### config.mk
export PLATFORM = asap7
export DESIGN_NAME = pulse_stretcher
export DESIGN_NICKNAME = d
export VERILOG_FILES = /design/src/rtl/pulse_stretcher.sv
export SDC_FILE = /design/constraint.sdc
export NUM_CORES = 1
export LEC_CHECK = 0
export BUFFER_PORTS_ARGS = -buffer_cell BUFx3_ASAP7_75t_R
export CAP_MARGIN = 20
export CORE_MARGIN = 1
export CORE_UTILIZATION = 62
export CORNER = TC
export CTS_BUF_LIST = BUFx8_ASAP7_75t_R
export DETAILED_ROUTE_END_ITERATION = 16
export PLACE_DENSITY = 0.91
export SYNTH_ARGS = -nofsm -noshare
export SYNTH_HDL_FRONTEND = slang
export SYNTH_SLANG_ARGS = --single-unit
### constraint.sdc
# times in ps, capacitances in fF
create_clock -name Clock -period 430 [get_ports Clock]
set_input_delay 43 -clock Clock [delete_from_list [all_inputs] [get_ports Clock]]
set_output_delay 43 -clock Clock [all_outputs]
set_load 10 [all_outputs]
### src/rtl/pulse_stretcher.sv
// Stretches a one-cycle trigger into a level of programmable width after a programmable delay.
// Optional build macro PULSE_STRETCH_RETRIGGER_EN: a trigger during the level extends it.
module pulse_stretcher #(
  parameter int CNT_W   = 8,
  parameter int HOLDOFF = 2
) (
  input  logic             Clock,
  input  logic             ResetN,
  input  logic             InPulse,
  input  logic [CNT_W-1:0] Delay,
  input  logic [CNT_W-1:0] Width,
  output logic             OutLevel,
  output logic             Busy,
  output logic             Missed,
  output logic [1:0]       dbg_state
);

  typedef enum logic [1:0] {
    S_IDLE   = 2'd0,
    S_DELAY  = 2'd1,
    S_ACTIVE = 2'd2,
    S_HOLD   = 2'd3
  } state_t;

  localparam logic [CNT_W-1:0] ONE      = CNT_W'(1);
  localparam logic [CNT_W-1:0] HOLD_CNT = CNT_W'(HOLDOFF);

  state_t           state;
  logic [CNT_W-1:0] cnt;
  logic [CNT_W-1:0] width_q;
  logic [CNT_W-1:0] width_eff;
  logic             retrig_en;

  // A requested width of zero still produces a one-cycle level.
  assign width_eff = (Width == '0) ? ONE : Width;
  assign dbg_state = state;

`ifdef PULSE_STRETCH_RETRIGGER_EN
  assign retrig_en = 1'b1;
`else
  assign retrig_en = 1'b0;
`endif

  // The counter only ever decrements from a value >= 1, so it cannot wrap.
  always_ff @(posedge Clock) begin
    if (!ResetN) begin
      state    <= S_IDLE;
      cnt      <= '0;
      width_q  <= '0;
      OutLevel <= 1'b0;
      Busy     <= 1'b0;
      Missed   <= 1'b0;
    end else begin
      Missed <= 1'b0;
      case (state)
        S_IDLE: begin
          if (InPulse) begin
            Busy    <= 1'b1;
            width_q <= width_eff;
            if (Delay == '0) begin
              state    <= S_ACTIVE;
              cnt      <= width_eff;
              OutLevel <= 1'b1;
            end else begin
              state <= S_DELAY;
              cnt   <= Delay;
            end
          end
        end
        S_DELAY: begin
          Missed <= InPulse;
          if (cnt == ONE) begin
            state    <= S_ACTIVE;
            cnt      <= width_q;
            OutLevel <= 1'b1;
          end else begin
            cnt <= cnt - ONE;
          end
        end
        S_ACTIVE: begin
          if (retrig_en && InPulse) begin
            cnt <= width_eff;
          end else begin
            Missed <= InPulse;
            if (cnt == ONE) begin
              OutLevel <= 1'b0;
              if (HOLDOFF > 0) begin
                state <= S_HOLD;
                cnt   <= HOLD_CNT;
              end else begin
                state <= S_IDLE;
                cnt   <= '0;
                Busy  <= 1'b0;
              end
            end else begin
              cnt <= cnt - ONE;
            end
          end
        end
        S_HOLD: begin
          Missed <= InPulse;
          if (cnt == ONE) begin
            state <= S_IDLE;
            cnt   <= '0;
            Busy  <= 1'b0;
          end else begin
            cnt <= cnt - ONE;
          end
        end
        default: state <= S_IDLE;
      endcase
    end
  end

endmodule

* Word-level counts from Yosys, hierarchy flattened
Index checks and enable logic that the tools add are counted.
Cells by class: $add $sub $neg 1, equal/unequal tests 9, muxes and demuxes 20, reduce and logical (&&, ||, !) cells 11
Operator list (number):
- 8-bit two-way mux | 6
- 8-bit one-hot mux with 4 select lines | 1
- 8-bit logical NOT | 2
- 2-bit two-way mux | 5
- 2-bit != test (second input constant) | 5
- 8-bit by 1-bit == test with 1-bit output (second input constant) | 1
- 2-bit one-hot mux with 4 select lines | 1
- 8-bit by 1-bit subtractor with 8-bit output (second input constant) | 1
- 1-bit two-way mux | 5
- 5-bit AND reduction | 1
- 2-bit == test (second input constant) | 2
- 2-bit AND reduction | 2
- 4-bit AND reduction | 1
- 1-bit one-hot mux with 3 select lines | 1
- 3-bit AND reduction | 1
- 3-bit nonzero test | 1
- 3-bit OR reduction | 1
- 2-bit by 1-bit == test with 1-bit output (second input constant) | 1
- 2-bit logical NOT | 1
- 1-bit one-hot mux with 2 select lines | 1
- 2-bit nonzero test | 1
Storage, ports and cells: register bits 21, bits of input ports 19, output and inout bits 5, word-level logic and storage cells 47

* Depth between registers and ports, before layout
Gate-level depths: netlist of the first run.
word-level depth 5, mapped depth 6, depth with buffers taken out 5

* Least setup slack after synthesis of the first run
No wires, ideal clock.
path kind register -> register, from register cnt[2], to register cnt[0], library setup time 20.2 ps, arrival 242.9 ps, path slack 166.9 ps, cell stages (with the launch flop) 6, period minus slack after synthesis 263.1 ps, cells stage by stage DFFHQNx1 -> AND4x2 -> AND5x2 -> AND3x1 -> AO221x1 -> OA211x2
Between the ends: cells in the longest elaborated chain, start to end 3, elaborated cells on any way between the ends 5, classes of those cells eq/ne: 1; mux: 4
RTL lines:
- start, declared | RTL line 29 | logic [CNT_W-1:0] cnt;
- start signal, assigned | RTL line 62 | cnt <= width_eff;
- start signal, assigned | RTL line 66 | cnt <= Delay;
- start signal, assigned | RTL line 74 | cnt <= width_q;
- 8-bit by 1-bit == test with 1-bit output (*) | RTL line 72, 85, 102
- 8-bit two-way mux, on equally long branches | RTL line 102, 72, 85
- 8-bit one-hot mux with 4 select lines (*) | RTL line 55 | case (state)
Mark *: on every way between the ends. The rest lies on a longest branch, timed or not. A chain may end at the register's enable or synchronous reset.

* Worst setup path after layout of the first run
from register state[1] (netlist: dbg_state[1]), to register cnt[4]
Between the ends: cells in the longest elaborated chain, start to end 2, elaborated cells on any way between the ends 6, classes of those cells eq/ne: 4; mux: 1; reduce/logical: 1
RTL lines:
- start, declared | RTL line 28 | state_t state;
- start signal, assigned | RTL line 47 | state <= S_IDLE;
- start signal, assigned | RTL line 61 | state <= S_ACTIVE;
- start signal, assigned | RTL line 65 | state <= S_DELAY;
- 2-bit == test (tied with other cells) | RTL line 55
- 8-bit one-hot mux with 4 select lines or 2-bit != test (tied branches)
Several ways; a longest one is shown, not always the timed one.

==> key figures, run 1 <==
Route
  – DRT Pass-1 Iters: 4
  – Initial DRC Count: 21
  – # DRC: 0
  – WL final: 371 microns
  – Post-DRT Antenna Nets: 0
  – Via/cell ratio: 7.09
  – Avg WL per Cell: 1.75 microns
  – Vias post-DR: 1503

CTS
  – Later-pin clock latency in the skew report: 45 ps
  – Post-cts repair resize count: 0
  – Sink Count: 21
  – Hold Buf Count CTS: 0
  – Root Driver: BUFx8
  – CTS tree: built
  – CTS max path bufs: 2
  – # Post-CTS Setup Buffers: 0
  – H-tree depth: 1
  – CTS Buf Count: 3
  – CTS clock-pin slew for the worst setup and hold paths: 16 ps

Pwr
  – Worst IR drop on VDD: 4.57 mV
  – Sequential Power Share: 41.7%
  – Clock power frac: 24.0%
  – Total internal power: 0.124 mW
  – Sw Share: 30.8%
  – Combinational fraction of design power: 34.2%
  – Static leakage: 17.6 nW
  – P per Cell Area: 8300 nW/um^2
  – Power Total: 0.179 mW
  – Psw: 0.0551 mW

Placement
  – Buffers on Ports: 23
  – RD Place Congestion: 0.505
  – DP Wirelength: 288 microns

Cells and area
  – Ant diodes: 0
  – Final nets: 194
  – Share of cells above drive strength 1: 42.0%
  – Area delta synth->final: 18.1%

Floorplanning
  – Row count: 19
  – Io pins: 24
  – Die Y: 7.43 microns
  – Initial core utilization: 65.9%
  – CORE AREA: 27.7 sq um
  – Die area: 55.1 sq um
  – Die Span X: 7.43 microns

STA
  – Final period util: 66.6%
  – Hold Vio Cnt, Final: 0
  – Clock period minus worst slack: 286 ps
  – RSZ-0062 raised after global routing: false
  – Final setup TNS: 0 ps
  – Final setup vio count: 0
  – Worst rel slew slack: 68.1%
  – Slew of the pin with the lowest slew margin: 102 ps
  – Number of max-slew violations in the final report: 0
  – Fmax: 3490 MHz
  – Worst Skew: 1.82 ps

Setup path
  – Startpoint types: register
  – Critical path type: reg -> reg
  – Largest stage delay, worst path: 94 ps
  – CP delay by family, top: compound AO/OA/AOI/OAI gates
  – CP max-delay cell: DFFHQNx1
  – Crit path required time: 471 ps
  – Crit. End Element: register
  – Sum of buffers and inverters on the critical path: 0
  – Peak fanout along the critical path: 13
  – Crit-path cells: AND3x1, AOI21x1, OA211x2, OA21x2
  – CP arrival: 328 ps

Logic synthesis
  – Syn_nets: 171
  – Sequential area share after synthesis: 33.5%
  – Warnings, synthesis: 1
  – Mapped Avg Cell Area: 0.120 sq um
  – Synthesized netlist cell count: 152
  – Yosys top cell by area: DFFHQNx1
  – Synth area leaders: DFFHQNx1 34%, OA211x2 8.3%, INVx1 5.8%
  – #FFs+latches synth: 21
  – Netlist cell types: 28
  – Cell area after synthesis: 18.3 sq um
  – Top cell type's share of synthesized area: 33.5%

Flow run
  – Max-Cap Viols: 0

Global route
  – Total gr overflow: 0
  – GRT Overall Usage: 8.39%
  – First-pass GRT wire length: 621 microns
  – Vias in the first global route: 1440
  – Largest net degree at the start of global routing: 23

Status
  – Run status: completed

Hold path
  – HP Class: in -> reg
==> final timing paths <==
kind | to | slack, ps | start | cells past startpoint
setup / recovery | cnt[4] | 144 | dbg_state[1] | 4
hold / removal | Missed | 19 | InPulse | 2
setup reg to reg | cnt[4] | 144 | dbg_state[1] | 4
hold reg to reg | OutLevel | 69 | OutLevel | 2
==> cell families after synthesis <==
logic type | count (synthesis) | synth area share, %
AND/OR/NAND/NOR | 52 | 27.2
flip-flops | 21 | 33.5
XOR/XNOR | 2 | 1.76
buffers and inverters | 29 | 7.83
AO/OA/AOI/OAI | 48 | 29.6
==> power by group through the flow <==
stage | clock network [mW] | logic, mW | registers, mW
finish | 0.0430 | 0.0612 | 0.0747
CTS | 0.0428 | 0.0608 | 0.0747
floorplan | 0 | 0.0516 | 0.0744
detailed placement | 0 | 0.0605 | 0.0764
global route | 0.0447 | 0.0630 | 0.0752
global placement | 0 | 0.0597 | 0.0763
==> registers in the layout, indices dropped and copies added, names as in the netlist <==
name,count
OutLevel,1
width_q,8
Missed,1
cnt,8
dbg_state,2
Busy,1
==> stage by stage <==
step | instance area (sq um) | instances | utilization [%] | worst slack (ps) | hold slack [ps]
2_1_floorplan | 18.3 | 152 | - | 167 | 44.9
3_3_place_gp | 21.0 | 208 | 75.8 | 151 | 67.6
3_5_place_dp | 21.0 | 208 | 75.8 | 149 | 67.1
4_1_cts | 21.6 | 212 | 77.8 | 146 | 18.4
5_1_grt | 21.6 | 212 | 77.8 | 134 | 18.7
6_report | 21.6 | 212 | 77.8 | 144 | 18.7
==> cell usage after synthesis <==
| cell type | number |
|---|---|
| INVx1 | 24 |
| AND4x1 | 5 |
| NOR2x1 | 2 |
| AOI211x1 | 1 |
| XNOR2x2 | 1 |
| OA33x2 | 1 |
| NAND2x1 | 8 |
| BUFx2 | 4 |
| AND4x2 | 1 |
| OR4x1 | 4 |
| OR3x1 | 3 |
| AND2x2 | 9 |
| OAI21x1 | 2 |
| OR2x2 | 10 |
| AOI21x1 | 3 |
| AND3x1 | 8 |
| BUFx3 | 1 |
| DFFHQNx1 | 21 |
| AO32x1 | 3 |
| XOR2x2 | 1 |
| OA22x2 | 1 |
| AO21x1 | 11 |
| NAND2x2 | 1 |
| OA211x2 | 13 |
| AND5x2 | 1 |
| AO221x1 | 4 |
| AO22x1 | 1 |
| OA21x2 | 8 |
==> cells in the final DEF (no fill, tap or decap) <==
cell type / Yosys / final
OA21x2: 8 / 8
AO221x1: 4 / 4
AND4x1: 5 / 5
NOR2x1: 2 / 2
OR3x1: 3 / 3
NAND2x2: 1 / 1
OAI21x1: 2 / 2
OA211x2: 13 / 13
AOI211x1: 1 / 1
AOI21x1: 3 / 3
AND3x1: 8 / 8
OA33x2: 1 / 1
DFFHQNx1: 21 / 21
AO22x1: 1 / 1
INVx1: 24 / 25
AND2x2: 9 / 9
OA22x2: 1 / 1
OR4x1: 4 / 4
XOR2x2: 1 / 1
AO32x1: 3 / 3
BUFx3: 1 / 23
AND4x2: 1 / 1
AO21x1: 11 / 11
BUFx8: 0 / 3
AND5x2: 1 / 1
OR2x2: 10 / 10
XNOR2x2: 1 / 1
NAND2x1: 8 / 8
==> layout make-up <==
class	count	area, sq um
clock buffer	3	0.525
clock inverter	1	0.0437
fill	146	6.14
inverter	24	1.05
multi-input combinational	102	10.7
sequential	21	6.12
tap	38	1.11
timing repair buffer	23	2.01
==> metal layers <==
metal | wire length, microns | vias to the layer above | GRT usage [%] | share of wire (%)
M1 | - | 585 | - | -
M2 | 121 | 781 | 17.7 | 33
M3 | 188 | 123 | 17.3 | 51
M4 | 50 | 14 | 3.62 | 13
M5 | 12 | 0 | 2.07 | 3.2
M6 | 0 | 0 | 0 | 0
M7 | 0 | - | 0 | 0
(Power assumes the default switching activity.)
==> run 2: changes to the inputs <==
--- a/config.mk
+++ b/config.mk
@@ -5,14 +5,15 @@
 export SDC_FILE = /design/constraint.sdc
 export NUM_CORES = 1
 export LEC_CHECK = 0
+export ABC_AREA = 1
 export BUFFER_PORTS_ARGS = -buffer_cell BUFx3_ASAP7_75t_R
 export CAP_MARGIN = 20
 export CORE_MARGIN = 1
-export CORE_UTILIZATION = 62
+export CORE_UTILIZATION = 53
 export CORNER = TC
 export CTS_BUF_LIST = BUFx8_ASAP7_75t_R
 export DETAILED_ROUTE_END_ITERATION = 16
-export PLACE_DENSITY = 0.91
+export PLACE_DENSITY = 0.82
 export SYNTH_ARGS = -nofsm -noshare
 export SYNTH_HDL_FRONTEND = slang
 export SYNTH_SLANG_ARGS = --single-unit
==> constraint.sdc (replaced) <==
# times in ps, capacitances in fF
create_clock -name Clock -period 240 [get_ports Clock]
set_input_delay 24 -clock Clock [delete_from_list [all_inputs] [get_ports Clock]]
set_output_delay 24 -clock Clock [all_outputs]
set_load 10 [all_outputs]
==> run 2 against run 1 <==
Effect of this change:
- register-to-register slack worse by 130 ps
- core utilization down 12 points
- global-route usage down 0.35 points
- via count up 5.9%
- first-iteration DRC count down 38%
- largest cell class unchanged
- hold slack worse by 16 ps
- largest power group is now combinational cells
- synthesized cell count up 18%
- clock power up 83%
- worst setup slack worse by 130 ps
- routed wire length up 12%
- maximum frequency up 26%
==> key figures, run 2 <==
Status
  – Run status: completed

Floorplanning
  – Die area: 69.3 sq um
  – Io pins: 24
  – Die Span X: 8.32 microns
  – Die Y: 8.32 microns
  – CORE AREA: 38.9 sq um
  – Initial core utilization: 54.5%
  – Row count: 23

Placement
  – DP Wirelength: 342 microns
  – RD Place Congestion: 0.514
  – Place WS: 2.05 ps
  – Buffers on Ports: 23
  – Placed Area: 24.7 sq um

Hold path
  – HP Class: in -> reg
  – Hold depth: 2
  – Hold endpoint: width_q[5]
  – Min-delay src: Width[5]

Global route
  – Largest net degree at the start of global routing: 15
  – Vias in the first global route: 1595
  – First-pass GRT wire length: 700 microns
  – Total gr overflow: 0
  – GRT Overall Usage: 8.03%

Setup path
  – CP arrival: 263 ps
  – Crit-path cells: NAND2x2, NOR2x2, INVx3, OA22x2, AOI21x1, AOI21x1
  – R2R Setup Slk: 12 ps
  – Worst r2r path cells: 6
  – R2R Path Start: dbg_state[0]
  – CP delay by family, top: simple AND/OR/NAND/NOR gates
  – Crit path required time: 275 ps
  – CP max-delay cell: DFFHQNx1
  – Largest stage delay, worst path: 63 ps
  – Crit. End Element: register
  – Sum of buffers and inverters on the critical path: 1
  – Startpoint types: register
  – R2r endpoint: cnt[0]
  – Critical path type: reg -> reg
  – Most common cell on crit path: AOI21x1
  – Peak fanout along the critical path: 13

Logic synthesis
  – Commonest cells post-synth: 29 x NAND2x1, 22 x AOI21x1, 21 x DFFHQNx1
  – Netlist cell types: 26
  – Top cell type's share of synthesized area: 28.9%
  – Warnings, synthesis: 1
  – Yosys top cell by area: DFFHQNx1
  – Synth area leaders: DFFHQNx1 29%, AOI21x1 12%, NAND2x1 12%
  – Synthesized netlist cell count: 180
  – #FFs+latches synth: 21
  – Ys async rst share: 0%
  – Sequential area share after synthesis: 28.9%
  – Top_reg_cell synth: DFFHQNx1
  – Syn_nets: 199
  – Most frequent cell after synthesis: NAND2x1
  – Cell area after synthesis: 21.2 sq um
  – Mapped Avg Cell Area: 0.118 sq um

STA
  – Final WS setup: 12.2 ps
  – Number of max-slew violations in the final report: 0
  – Slew of the pin with the lowest slew margin: 134 ps
  – RSZ-0062 raised after global routing: false
  – Hold Vio Cnt, Final: 0
  – Worst Skew: 2.05 ps
  – Fmax: 4390 MHz
  – Final setup TNS: 0 ps
  – Final period util: 94.9%
  – Clock period minus worst slack: 228 ps
  – Worst rel slew slack: 58.1%
  – Final setup vio count: 0

Route
  – Avg WL per Cell: 1.62 microns
  – Top routing layer in use: M5
  – DRT Pass-1 Iters: 2
  – Routed wl M4: 29 microns
  – # DRC: 0
  – Wire length on M2: 156 microns
  – WL final: 416 microns
  – WL M3: 212 microns
  – Via/cell ratio: 6.19
  – Vias post-DR: 1592
  – Initial DRC Count: 13
  – Post-DRT Antenna Nets: 0

Cells and area
  – Ant diodes: 0
  – Share of cells above drive strength 1: 28.4%
  – Fill cell count: 210
  – Final instance area: 25.5 sq um
  – Area delta synth->final: 20.4%
  – Most common cell after layout, fill and taps aside: BUFx3
  – Final Util: 65.6%
  – Commonest cells after routing, fill and taps aside: 30 x BUFx3, 29 x NAND2x1, 22 x AOI21x1
  – Final nets: 231

CTS
  – Later-pin clock latency in the skew report: 46 ps
  – H-tree depth: 1
  – CTS clock-pin slew for the worst setup and hold paths: 16 ps
  – CTS Buf Count: 3
  – CTS max path bufs: 2
  – CTS tree: built
  – Root Driver: BUFx8
  – Sink Count: 21

Pwr
  – Worst IR drop on VDD: 8.76 mV
  – P per Cell Area: 30300 nW/um^2
  – Combinational fraction of design power: 63.0%
  – Psw: 0.377 mW
  – Clock power frac: 10.2%
  – Static leakage: 20.0 nW
  – Sw Share: 48.8%
  – Sequential Power Share: 26.8%
  – Total internal power: 0.395 mW

Flow run
  – Max-Cap Viols: 0
## run 2: changes by cell type after synthesis, moves of 4 or more
| cell | before | now |
|---|---|---|
| INVx1 | 24 | 20 |
| NAND2x1 | 8 | 29 |
| AOI21x1 | 3 | 22 |
| AND4x1 | 5 | 0 |
| OA21x2 | 8 | 4 |
| OR2x2 | 10 | 1 |
| AND2x2 | 9 | 1 |
| OA211x2 | 13 | 3 |
| OAI21x1 | 2 | 13 |
| OR4x1 | 4 | 0 |
| AO221x1 | 4 | 0 |
| NOR2x1 | 2 | 19 |
## run 2: worst max path at each step
stage	slack, ps	endpoint	start	depth (start not counted)
finish	12	cnt[0]	dbg_state[0]	6
global route	4	cnt[0]	dbg_state[1]	6
CTS	5	cnt[3]	cnt[0]	8
detailed placement	2	cnt[3]	cnt[0]	8
global placement	6	cnt[3]	cnt[0]	8
floorplan	9	dbg_state[0]	dbg_state[0]	6
## run 2: what timing repair did
item	CTS	global route
hold buffers	1	0
hold endpoints to repair	1	0
setup endpoints to repair	0	4
gates resized for setup	0	1
setup buffers	0	1
## run 2: power groups by stage
stage / Clock, mW / Sequential (mW) / Combinational, mW
3_3_place_gp: 0 / 0.211 / 0.472
2_1_floorplan: 0 / 0.209 / 0.409
4_1_cts: 0.0789 / 0.208 / 0.480
5_1_grt: 0.0812 / 0.209 / 0.508
3_5_place_dp: 0 / 0.212 / 0.477
6_report: 0.0788 / 0.207 / 0.487
## run 2: layout make-up
type | instances | area, sq um | area share, %
well taps | 46 | 1.34 | 5.26
inverters | 25 | 1.27 | 4.97
multi-input cells | 129 | 13.4 | 52.3
clock inverters | 1 | 0.0583 | 0.229
repair buffers | 32 | 2.84 | 11.1
clock buffers | 3 | 0.525 | 2.06
flip-flops and latches | 21 | 6.12 | 24.0
## run 2: logic make-up after synthesis
| logic type | count (synthesis) | synth area share [%] |
|---|---|---|
| compound gates | 57 | 29.3 |
| xor+xnor | 1 | 0.757 |
| buf+inv | 30 | 8.39 |
| flops | 21 | 28.9 |
| simple gates | 71 | 32.7 |
## run 2: stage by stage
| stage | total power, mW | instances | hold slack (ps) |
|---|---|---|---|
| after CTS | 0.766 | 256 | 3.00 |
| final | 0.772 | 257 | 2.73 |
| after global routing | 0.797 | 257 | 3.49 |
| after global placement | 0.683 | 251 | 49.6 |
| after floorplan | 0.619 | 180 | 26.6 |
| after detailed placement | 0.689 | 251 | 49.5 |
## run 2: metal layers
metal  GRT usage, %  up-vias
M7                0        -
M6                0        0
M5             3.07        0
M4             2.26       18
M3             17.1       77
M2             16.5      850
M1                -      647
==> run 3: changes to the inputs <==
--- a/config.mk
+++ b/config.mk
@@ -9,11 +9,11 @@
 export BUFFER_PORTS_ARGS = -buffer_cell BUFx3_ASAP7_75t_R
 export CAP_MARGIN = 20
 export CORE_MARGIN = 1
-export CORE_UTILIZATION = 53
+export CORE_UTILIZATION = 40
 export CORNER = TC
 export CTS_BUF_LIST = BUFx8_ASAP7_75t_R
 export DETAILED_ROUTE_END_ITERATION = 16
-export PLACE_DENSITY = 0.82
+export PLACE_DENSITY = 0.66
 export SYNTH_ARGS = -nofsm -noshare
 export SYNTH_HDL_FRONTEND = slang
 export SYNTH_SLANG_ARGS = --single-unit
==> run 3 against run 2 <==
Effect of this change:
- cell area increased by 1.5%
- count of clock-buffer cells in the layout unchanged
- critical path depth increased by 2
- largest cell class unchanged
- critical path type unchanged
- via count decreased by 3.0%
==> key figures, run 3 (same netlist as run 2, synthesis figures left out) <==
Status
  – Run status: completed

Floorplanning
  – Io pins: 24
  – Initial core utilization: 41.7%
  – Die Span X: 9.28 microns
  – CORE AREA: 50.8 sq um
  – Die area: 86.1 sq um
  – Row count: 26
  – Die Y: 9.28 microns

Route
  – Initial DRC Count: 17
  – WL M3: 203 microns
  – Avg WL per Cell: 1.58 microns
  – Post-DRT Antenna Nets: 0
  – Via/cell ratio: 5.80
  – DRT Pass-1 Iters: 2
  – Wire length on M2: 175 microns
  – # DRC: 0
  – WL final: 419 microns
  – Routed wl M4: 24 microns
  – Vias post-DR: 1544

STA
  – Slew of the pin with the lowest slew margin: 139 ps
  – Number of max-slew violations in the final report: 0
  – Worst rel slew slack: 56.6%
  – Clock period minus worst slack: 233 ps
  – RSZ-0062 raised after global routing: true
  – Hold Vio Cnt, Final: 0
  – Final WS setup: 6.84 ps
  – Final period util: 97.2%
  – Fmax: 4290 MHz
  – Final setup vio count: 0
  – Worst Skew: 1.82 ps

Pwr
  – Combinational fraction of design power: 63.3%
  – Sequential Power Share: 26.4%
  – Clock power frac: 10.3%
  – Psw: 0.378 mW
  – Sw Share: 48.2%
  – Static leakage: 20.3 nW
  – Worst IR drop on VDD: 5.86 mV
  – P per Cell Area: 30300 nW/um^2
  – Total internal power: 0.406 mW

Global route
  – Vias in the first global route: 1550
  – First-pass GRT wire length: 693 microns
  – GRT Overall Usage: 6.29%
  – Total gr overflow: 0
  – Largest net degree at the start of global routing: 15

Placement
  – DP Wirelength: 336 microns
  – Place WS: 3.82 ps
  – Placed Area: 25.2 sq um
  – Buffers on Ports: 23
  – RD Place Congestion: 0.497

Setup path
  – Startpoint types: register
  – Crit path required time: 274 ps
  – Sum of buffers and inverters on the critical path: 1
  – CP arrival: 267 ps
  – Critical path type: reg -> reg
  – Crit. End Element: register
  – Peak fanout along the critical path: 4
  – CP delay by family, top: simple AND/OR/NAND/NOR gates
  – Crit-path cells: INVx2, NAND2x1, NOR2x2, NAND2x2, AOI21x1, NOR2x1, NOR2x1, AOI21x1
  – CP max-delay cell: DFFHQNx1
  – Largest stage delay, worst path: 66 ps

CTS
  – Sink Count: 21
  – CTS tree: built
  – Root Driver: BUFx8
  – # Post-CTS Setup Buffers: 0
  – Later-pin clock latency in the skew report: 46 ps
  – CTS Buf Count: 3
  – CTS max path bufs: 2
  – H-tree depth: 1
  – CTS clock-pin slew for the worst setup and hold paths: 17 ps

Cells and area
  – Commonest cells after routing, fill and taps aside: 33 x BUFx3, 29 x NAND2x1, 22 x AOI21x1
  – Multi-input gate area: 13.3 sq um
  – FF/Latch Area: 6.12 sq um
  – Share of cells above drive strength 1: 29.4%
  – Ant diodes: 0
  – Area delta synth->final: 22.2%
  – Most common cell after layout, fill and taps aside: BUFx3
  – Final instance area: 25.9 sq um
  – Final nets: 234
  – Fill cell count: 284

Hold path
  – HP Class: in -> reg

Flow run
  – Max-Cap Viols: 0
[run 3: changes by cell type in the layout (fill, tap and decap cells not counted)]
cell	change
BUFx3	+3
INVx1	-1
INVx2	+1
NOR2x1	+1
NOR2x2	-1
[run 3: per-stage QoR]
stage | TNS (ps) | power [mW] | instances | hold WS (ps) | utilization [%]
floorplan | 0 | 0.619 | 180 | 26.6 | -
global placement | 0 | 0.706 | 261 | 48.8 | 49.7
detailed placement | 0 | 0.705 | 261 | 49.5 | 49.7
CTS | 0 | 0.785 | 266 | 2.44 | 51.0
global route | -2.46 | 0.813 | 266 | 2.54 | 51.0
finish | 0 | 0.784 | 266 | 2.57 | 51.0
[run 3: layout make-up]
type                            instances  area share (%)
Clock buffer                            3            2.03
Clock inverter                          1           0.225
Inverter                               25            4.95
Multi-Input combinational cell        129            51.3
Sequential cell                        21            23.6
Tap cell                               52            5.85
Timing Repair Buffer                   35            12.0
[run 3: power groups by stage]
stage               logic, mW  registers (mW)  clock network (mW)
floorplan               0.409           0.209                   0
global placement        0.495           0.211                   0
detailed placement      0.494           0.211                   0
CTS                     0.497           0.207              0.0809
global route            0.518           0.210              0.0843
finish                  0.496           0.207              0.0807
[run 3: path summary, 6_finish.rpt]
kind              start  cells past startpoint  slack (ps)          to
max reg2reg      cnt[0]                      8           7      cnt[3]
min reg2reg  width_q[3]                      1          53  width_q[3]
max              cnt[0]                      8           7      cnt[3]
min            Width[5]                      2           3  width_q[5]
[run 3: timing repair]
action | CTS | global route
hold buffers | 1 | 0
resized for setup | 0 | 1
setup endpoints to repair | 0 | 3
endpoints found under the hold margin | 1 | 0
[run 3: metal layers]
metal  global-route usage, %  share of wire [%]  up-vias
M7                         0                  0        -
M6                         0                  0        0
M5                      1.97                3.6        0
M4                      1.84                5.7       16
M3                      12.7                 48       57
M2                      13.9                 42      818
M1                         -                  -      653
